### src/rtl/sim_concurrency_arbiter_if.sv
// rtl/sim_concurrency_arbiter_if.sv - request/grant/ack bundle between requesters and the concurrency arbiter
interface sim_concurrency_arbiter_if #(
    parameter int NUM_REQ    = 4,
    parameter int DATA_WIDTH = 32
);
    localparam int ID_W = $clog2(NUM_REQ);

    logic [NUM_REQ-1:0]            req_valid;
    logic [NUM_REQ-1:0]            req_ready;
    logic [NUM_REQ*DATA_WIDTH-1:0] req_data;
    logic                          grant_valid;
    logic [DATA_WIDTH-1:0]         grant_data;
    logic [ID_W-1:0]               grant_id;
    logic                          grant_ready;
    logic                          ack_valid;
    logic [ID_W-1:0]               ack_id;

    modport master (
        output req_valid, req_data, grant_ready, ack_valid, ack_id,
        input  req_ready, grant_valid, grant_data, grant_id
    );

    modport slave (
        input  req_valid, req_data, grant_ready, ack_valid, ack_id,
        output req_ready, grant_valid, grant_data, grant_id
    );
endinterface

### src/rtl/sim_concurrency_arbiter.sv
// rtl/sim_concurrency_arbiter.sv - round-robin arbiter with global/per-requester in-flight credit caps and drain FSM
// Optional stall statistics counter: define SIM_CONCURRENCY_ARBITER_STATS_EN.
module sim_concurrency_arbiter #(
    parameter int NUM_REQ         = 4,
    parameter int DATA_WIDTH      = 32,
    parameter int MAX_CONCURRENCY = 8,
    parameter int PER_REQ_MAX     = 4
) (
    input  logic                     clk,
    input  logic                     rst_n,
    sim_concurrency_arbiter_if.slave bus,
    input  logic                     drain_req,
    output logic                     drained,
    output logic                     err_underflow,
    output logic [31:0]              stall_count
);
    localparam int ID_W = $clog2(NUM_REQ);
    // Capped counters are sized to hold the cap exactly; unlimited ones get 16 saturating bits.
    localparam int PW = (PER_REQ_MAX == 0) ? 16 : $clog2(PER_REQ_MAX + 1);
    localparam int TW = (MAX_CONCURRENCY == 0) ? 16 : $clog2(MAX_CONCURRENCY + 1);
    localparam logic [PW-1:0] P_CAP = PW'(PER_REQ_MAX);
    localparam logic [TW-1:0] T_CAP = TW'(MAX_CONCURRENCY);

    typedef enum logic [1:0] {RUN, DRAIN, DRAINED} state_t;

    state_t          state;
    logic [ID_W-1:0] rr_ptr;
    logic [PW-1:0]   inflight [NUM_REQ];
    logic [TW-1:0]   total;
    logic [TW-1:0]   total_next;

    logic [DATA_WIDTH-1:0] data_arr [NUM_REQ];
    logic [NUM_REQ-1:0]    eligible;
    logic [NUM_REQ-1:0]    inc_vec;
    logic [NUM_REQ-1:0]    dec_vec;
    logic                  total_ok;
    logic                  found;
    logic [ID_W-1:0]       winner;
    logic [ID_W-1:0]       cand;
    logic                  hs;
    logic                  ack_in_range;
    logic                  ack_hit;
    logic                  ack_bad;

    always_comb begin
        total_ok = (MAX_CONCURRENCY == 0) || (total < T_CAP);
        for (int i = 0; i < NUM_REQ; i++) begin
            data_arr[i] = bus.req_data[i*DATA_WIDTH +: DATA_WIDTH];
            eligible[i] = rst_n && (state == RUN) && total_ok && bus.req_valid[i] &&
                          ((PER_REQ_MAX == 0) || (inflight[i] < P_CAP));
        end
    end

    // Rotating scan: the first eligible index at or after rr_ptr wins.
    always_comb begin
        found  = 1'b0;
        winner = '0;
        cand   = '0;
        for (int k = 0; k < NUM_REQ; k++) begin
            cand = ID_W'((int'(rr_ptr) + k) % NUM_REQ);
            if (!found && eligible[cand]) begin
                found  = 1'b1;
                winner = cand;
            end
        end
    end

    assign hs              = found && bus.grant_ready;
    assign bus.grant_valid = found;
    assign bus.grant_id    = winner;
    assign bus.grant_data  = data_arr[winner];

    always_comb begin
        for (int i = 0; i < NUM_REQ; i++) begin
            bus.req_ready[i] = hs && (winner == ID_W'(i));
        end
    end

    // An out-of-range id or an ack against an empty counter is an underflow with no effect.
    assign ack_in_range = (int'(bus.ack_id) < NUM_REQ);
    assign ack_hit      = bus.ack_valid && ack_in_range && (inflight[bus.ack_id] != '0);
    assign ack_bad      = bus.ack_valid && !ack_hit;

    always_comb begin
        for (int i = 0; i < NUM_REQ; i++) begin
            inc_vec[i] = hs && (winner == ID_W'(i)) && (inflight[i] != '1);
            dec_vec[i] = ack_hit && (bus.ack_id == ID_W'(i));
        end
        total_next = total;
        if (hs && !ack_hit) begin
            if (total != '1) total_next = total + 1'b1;
        end else if (!hs && ack_hit) begin
            if (total != '0) total_next = total - 1'b1;
        end
    end

    always_ff @(posedge clk or negedge rst_n) begin
        if (!rst_n) begin
            rr_ptr        <= '0;
            total         <= '0;
            err_underflow <= 1'b0;
            for (int i = 0; i < NUM_REQ; i++) inflight[i] <= '0;
        end else begin
            total <= total_next;
            if (hs) rr_ptr <= (winner == ID_W'(NUM_REQ - 1)) ? '0 : winner + 1'b1;
            if (ack_bad) err_underflow <= 1'b1;
            for (int i = 0; i < NUM_REQ; i++) begin
                if (inc_vec[i] && !dec_vec[i])      inflight[i] <= inflight[i] + 1'b1;
                else if (!inc_vec[i] && dec_vec[i]) inflight[i] <= inflight[i] - 1'b1;
            end
        end
    end

    // Drain completion looks at the post-ack total so DRAINED is reached on the last ack's edge.
    always_ff @(posedge clk or negedge rst_n) begin
        if (!rst_n) begin
            state   <= RUN;
            drained <= 1'b0;
        end else begin
            case (state)
                RUN: begin
                    if (drain_req) state <= DRAIN;
                    drained <= 1'b0;
                end
                DRAIN: begin
                    if (!drain_req) begin
                        state   <= RUN;
                        drained <= 1'b0;
                    end else if (total_next == '0) begin
                        state   <= DRAINED;
                        drained <= 1'b1;
                    end
                end
                DRAINED: begin
                    if (!drain_req) begin
                        state   <= RUN;
                        drained <= 1'b0;
                    end
                end
                default: begin
                    state   <= RUN;
                    drained <= 1'b0;
                end
            endcase
        end
    end

`ifdef SIM_CONCURRENCY_ARBITER_STATS_EN
    logic [31:0] stall_q;

    always_ff @(posedge clk or negedge rst_n) begin
        if (!rst_n) begin
            stall_q <= '0;
        end else if ((state == RUN) && (|bus.req_valid) && !found && (stall_q != '1)) begin
            stall_q <= stall_q + 1'b1;
        end
    end

    assign stall_count = stall_q;
`else
    assign stall_count = 32'd0;
`endif
endmodule

### src/flat_wrapper.sv
// flat-port wrapper written by rule: the top's interface ports become plain ports
module sim_concurrency_arbiter_flat 
#(
    parameter int NUM_REQ         = 4,
    parameter int DATA_WIDTH      = 32,
    parameter int MAX_CONCURRENCY = 8,
    parameter int PER_REQ_MAX     = 4
)
  (clk, rst_n, drain_req, drained, err_underflow, stall_count, bus_req_valid, bus_req_data, bus_grant_ready, bus_ack_valid, bus_ack_id, bus_req_ready, bus_grant_valid, bus_grant_data, bus_grant_id);
  sim_concurrency_arbiter_if #(.NUM_REQ(NUM_REQ), .DATA_WIDTH(DATA_WIDTH)) bus_i ();
  input  logic clk;
  input  logic rst_n;
  input  logic drain_req;
  output logic drained;
  output logic err_underflow;
  output logic [31:0] stall_count;
  input wire logic [$bits(bus_i.req_valid)-1:0] bus_req_valid;
  input wire logic [$bits(bus_i.req_data)-1:0] bus_req_data;
  input wire logic [$bits(bus_i.grant_ready)-1:0] bus_grant_ready;
  input wire logic [$bits(bus_i.ack_valid)-1:0] bus_ack_valid;
  input wire logic [$bits(bus_i.ack_id)-1:0] bus_ack_id;
  output wire logic [$bits(bus_i.req_ready)-1:0] bus_req_ready;
  output wire logic [$bits(bus_i.grant_valid)-1:0] bus_grant_valid;
  output wire logic [$bits(bus_i.grant_data)-1:0] bus_grant_data;
  output wire logic [$bits(bus_i.grant_id)-1:0] bus_grant_id;
  assign bus_i.req_valid = bus_req_valid;
  assign bus_i.req_data = bus_req_data;
  assign bus_i.grant_ready = bus_grant_ready;
  assign bus_i.ack_valid = bus_ack_valid;
  assign bus_i.ack_id = bus_ack_id;
  assign bus_req_ready = bus_i.req_ready;
  assign bus_grant_valid = bus_i.grant_valid;
  assign bus_grant_data = bus_i.grant_data;
  assign bus_grant_id = bus_i.grant_id;
  sim_concurrency_arbiter #(.NUM_REQ(NUM_REQ), .DATA_WIDTH(DATA_WIDTH), .MAX_CONCURRENCY(MAX_CONCURRENCY), .PER_REQ_MAX(PER_REQ_MAX)) u_core (.clk(clk), .rst_n(rst_n), .bus(bus_i), .drain_req(drain_req), .drained(drained), .err_underflow(err_underflow), .stall_count(stall_count));
endmodule
### config.mk
export PLATFORM = asap7
export DESIGN_NAME = sim_concurrency_arbiter_flat
export DESIGN_NICKNAME = d
export VERILOG_FILES = /design/src/rtl/sim_concurrency_arbiter_if.sv /design/src/rtl/sim_concurrency_arbiter.sv /design/src/flat_wrapper.sv
export SDC_FILE = /design/constraint.sdc
export NUM_CORES = 1
export LEC_CHECK = 0
export ABC_AREA = 1
export BUFFER_PORTS_ARGS = -buffer_cell BUFx2_ASAP7_75t_R
export CAP_MARGIN = 20
export CORE_MARGIN = 1
export CORE_UTILIZATION = 51
export CORNER = BC
export CTS_CLUSTER_SIZE = 10
export DETAILED_ROUTE_END_ITERATION = 8
export GPL_TIMING_DRIVEN = 0
export PLACE_DENSITY = 0.95
export SLEW_MARGIN = 20
export SYNTH_ARGS = -nofsm -noshare
export SYNTH_HDL_FRONTEND = slang
export SYNTH_SLANG_ARGS = --single-unit
### constraint.sdc
# times in ps, capacitances in fF
create_clock -name clk -period 450 [get_ports clk]
set_input_delay 22.5 -clock clk [delete_from_list [all_inputs] [get_ports clk]]
set_output_delay 22.5 -clock clk [all_outputs]
set_load 3 [all_outputs]
==> out/qor.txt <==
logic depth of the worst register-to-register path - 15
combinational family with the most area after synthesis - simple AND/OR/NAND/NOR gates
f_max - 2500 MHz
CTS hold repair buffers - 1
chain of cells forming the critical path - NAND2x2, NOR2x2, AOI21x1, NOR2x1, NAND2x2, NAND2x2, INVx2, AOI21x1, OAI21x1, BUFx6f, NAND2x1, INVx1, BUFx2, AO22x1, OR2x2, BUFx2
WP data arrival - 378 ps
width of the die - 11.6 um
critical path class - flip-flop to primary output
fraction of the yosys area taken by sequential cells - 17.6%
first-pass detailed-route iteration total - 4
Worst EP required - 428 ps
Worst Tran Pin Value - 83.7 ps
global-route M4 utilization - 3.64%
Worst Hold End - u_core.state[0]$_DFFE_PN0P_
worst slew slack as a fraction of its limit - 73.8%
Root Driver - BUFx2_ASAP7_75t_R
ratio of routed vias to standard cells - 6.54
cell count after synthesis - 427
DRT iter0 DRCs - 65
FILL cells - 451
routed len/inst - 1.91 um
setup slack of the most critical reg-to-reg path - 105 ps
number of nets in the final layout - 805
post-CTS sizing - 0
number of antenna-violating nets in the routed design - 0
worst hold path type - input pin to flip-flop
count of antenna diodes in the layout - 0
Setup Viol. Count Final - 0
clock sink count - 22
max-capacitance violation count - 0
IO Pins - 212
via count of the first global-routing pass - 4537
clock-pin slew of the registers on the worst-case setup and hold paths - 28 ps
global route total overflow - 0
first-pass GRT wire length - 2.17 mm
library cell occupying the most area in the post-synthesis netlist - DFFASRHQNx1_ASAP7_75t_R
master of the slowest instance on the critical path - DFFASRHQNx1_ASAP7_75t_R
average cell area after synthesis - 0.111 um2
number of cells on the worst hold path - 3
worst hold start - drain_req
origin of the critical flop-to-flop path - u_core.total[3]$_DFF_PN0_
most used cell along the critical path - NAND2x2_ASAP7_75t_R
GRT Total Usage - 12.2%
GRT busiest layer - M2
synthesis warning total - 1
maximum number of pins on one net before global-route repair - 24
post-layout minimum cycle time - 400 ps
Core ar. - 90.3 um2
Setup TNS Final - 0 ps
number of endpoints with negative hold slack in the final report - 0
Adder-Cell Fraction of Synth Area - 0.432%
fin. max-slew vios - 0
capture instance of the worst register-to-register path - u_core.inflight[2]$_DFFE_PN0P_
kind of start point of the critical path - flip-flop
CP Launch Point - u_core.total[3]$_DFF_PN0_
Routed WL - 1.41 mm
Tcrit/Tclk final - 89.0%
H-tree level count - 1
total half-perimeter wirelength after legalization and detailed placement - 1.23 mm
synthesis-to-layout area growth - 37.9%
cell types with the largest area share after synthesis - DFFASRHQNx1_ASAP7_75t_R, AND3x1_ASAP7_75t_R, AO22x1_ASAP7_75t_R
Post-CTS Setup Repair Bufs - 0
fraction of final layout cells with drive strength greater than 1 - 45.0%
DRC violations left - 0
top fanout value on the critical path - 10
number of buffer cells added on primary ports - 179
Fin Clk Skew - 2.95 ps
TritonCTS clock tree - done
flops & latches, synth - 22
delay contributed by the slowest stage of the critical path - 60 ps
GRT M2 Usage - 26.4%
via count - 4797
xor and xnor fraction of the mapped netlist area - 3.05%
clock latency of the later-clocked register in the worst-skew pair - 35 ps
async set-reset flop share out of synthesis - 100%
area of the mapped netlist - 47.3 um2
Reg area - 8.34 um2
ys flop type - DFFASRHQNx1_ASAP7_75t_R
total clock buffers created by CTS - 3
run status - completed
simple-gate share of the synthesized area - 43.0%
routing usage on M3 - 24.6%
die span in y - 11.6 um
unique cell type count in the Yosys netlist - 31
buffers from clock root to sink, at most - 2
fraction of the mapped netlist area in compound gates - 22.6%
area of the die - 135 um2
sort of element at the end of the critical path - primary output
number of core rows - 35
starting utilization of the core area - 52.3%
area fraction of the dominant cell type after synthesis - 17.6%
multi-input combinational cell area - 32.7 um2
final weighted congestion in routability-driven placement - 0.619
unrepaired setup endpoints after global routing - false
[placed cells by master (no fill, tap or decap)]
cell and count:
BUFx2_ASAP7_75t_R 231, AND3x1_ASAP7_75t_R 67, INVx1_ASAP7_75t_R 46, AO22x1_ASAP7_75t_R 34, TIELOx1_ASAP7_75t_R 32, OAI21x1_ASAP7_75t_R 30
NAND2x1_ASAP7_75t_R 27, NOR2x1_ASAP7_75t_R 24, DFFASRHQNx1_ASAP7_75t_R 22, TIEHIx1_ASAP7_75t_R 22, OR2x2_ASAP7_75t_R 20, OR4x1_ASAP7_75t_R 19
AND2x2_ASAP7_75t_R 14, AOI21x1_ASAP7_75t_R 14, NAND3x1_ASAP7_75t_R 10, XOR2x2_ASAP7_75t_R 9, NAND2x2_ASAP7_75t_R 8, NOR3x1_ASAP7_75t_R 7
NOR2x2_ASAP7_75t_R 5, AO21x1_ASAP7_75t_R 5, INVx2_ASAP7_75t_R 3, BUFx6f_ASAP7_75t_R 2, OAI22x1_ASAP7_75t_R 2, OA21x2_ASAP7_75t_R 2
BUFx3_ASAP7_75t_R 2, AOI211x1_ASAP7_75t_R 1, NOR3x2_ASAP7_75t_R 1, INVx3_ASAP7_75t_R 1, OR3x1_ASAP7_75t_R 1, OR5x1_ASAP7_75t_R 1
FAx1_ASAP7_75t_R 1, BUFx8_ASAP7_75t_R 1
[flip-flops by register name, summed over array words and instances (netlist names)]
register	flops
u_core.rr_ptr	2
u_core.err_underflow	1
u_core.inflight	12
u_core.state	2
u_core.drained	1
u_core.total	4
[per-layer routing]
layer | up-vias | share of wire, % | wire length (um)
M1 | 1846 | - | -
M2 | 2397 | 31 | 435
M3 | 447 | 46 | 652
M4 | 107 | 16 | 221
M5 | 0 | 6.8 | 96
M6 | 0 | 0 | 0
M7 | - | 0 | 0
[critical path: cells and delay by family (launching register included)]
kind            cells  cell delay [ps]
flops               1               60
compound gates      4               66
buf+inv             5               94
simple gates        7              118
[metrics by stage]
stage	util, %	hold WS, ps	worst slack, ps	std cells	instance area (um2)
2_1_floorplan	-	5.60	123	479	49.6
3_3_place_gp	71.6	35.0	85.2	728	64.6
6_report	72.2	3.44	49.6	734	65.2
5_1_grt	72.2	2.86	35.8	734	65.2
4_1_cts	72.1	0.696	49.9	733	65.1
3_5_place_dp	71.6	36.1	78.7	728	64.6
[cell usage after synthesis (2+ instances only)]
library cell,n
AND2x2_ASAP7_75t_R,14
AND3x1_ASAP7_75t_R,67
AO21x1_ASAP7_75t_R,5
AO22x1_ASAP7_75t_R,34
AOI21x1_ASAP7_75t_R,14
BUFx2_ASAP7_75t_R,47
BUFx3_ASAP7_75t_R,2
BUFx6f_ASAP7_75t_R,2
DFFASRHQNx1_ASAP7_75t_R,22
INVx1_ASAP7_75t_R,46
INVx2_ASAP7_75t_R,3
NAND2x1_ASAP7_75t_R,27
NAND2x2_ASAP7_75t_R,8
NAND3x1_ASAP7_75t_R,10
NOR2x1_ASAP7_75t_R,24
NOR2x2_ASAP7_75t_R,5
NOR3x1_ASAP7_75t_R,7
OA21x2_ASAP7_75t_R,2
OAI21x1_ASAP7_75t_R,30
OAI22x1_ASAP7_75t_R,2
OR2x2_ASAP7_75t_R,20
OR4x1_ASAP7_75t_R,19
XOR2x2_ASAP7_75t_R,9
[logic make-up (layout without fill, tap and decap cells)]
| kind of cell | Yosys count | after routing |
|---|---|---|
| AOI/OAI and AO/OA | 88 | 88 |
| xor gates and xnor gates | 9 | 9 |
| adders and majority gates | 1 | 1 |
| buffers and inverters | 101 | 286 |
| DFF | 22 | 22 |
| other | 2 | 54 |
| and+or+nand+nor | 204 | 204 |
[worst max-delay path by stage]
stage                                endpoint  slack [ps]  depth (start not counted)
6_report                   bus_grant_data[30]          50                         16
5_1_grt                    bus_grant_data[20]          36                         14
4_1_cts                    bus_grant_data[13]          50                         16
3_5_place_dp               bus_grant_data[12]          79                         16
3_3_place_gp               bus_grant_data[13]          85                         16
2_1_floorplan  u_core.inflight[2]$_DFFE_PN0P_         123                         14
[area by class of cell]
type,count,share of cell area (%)
inverters,50,3.47
clock buffers,4,0.604
repair buffers,181,20.2
plain buffers,51,5.97
multi-input cells,302,50.2
flip-flops and latches,22,12.8
tie cells,54,3.62
well taps,70,3.13
Power is left out: the tool's default activity adds up to more than one toggle a clock period on the data nets, which glitch-free logic cannot reach.
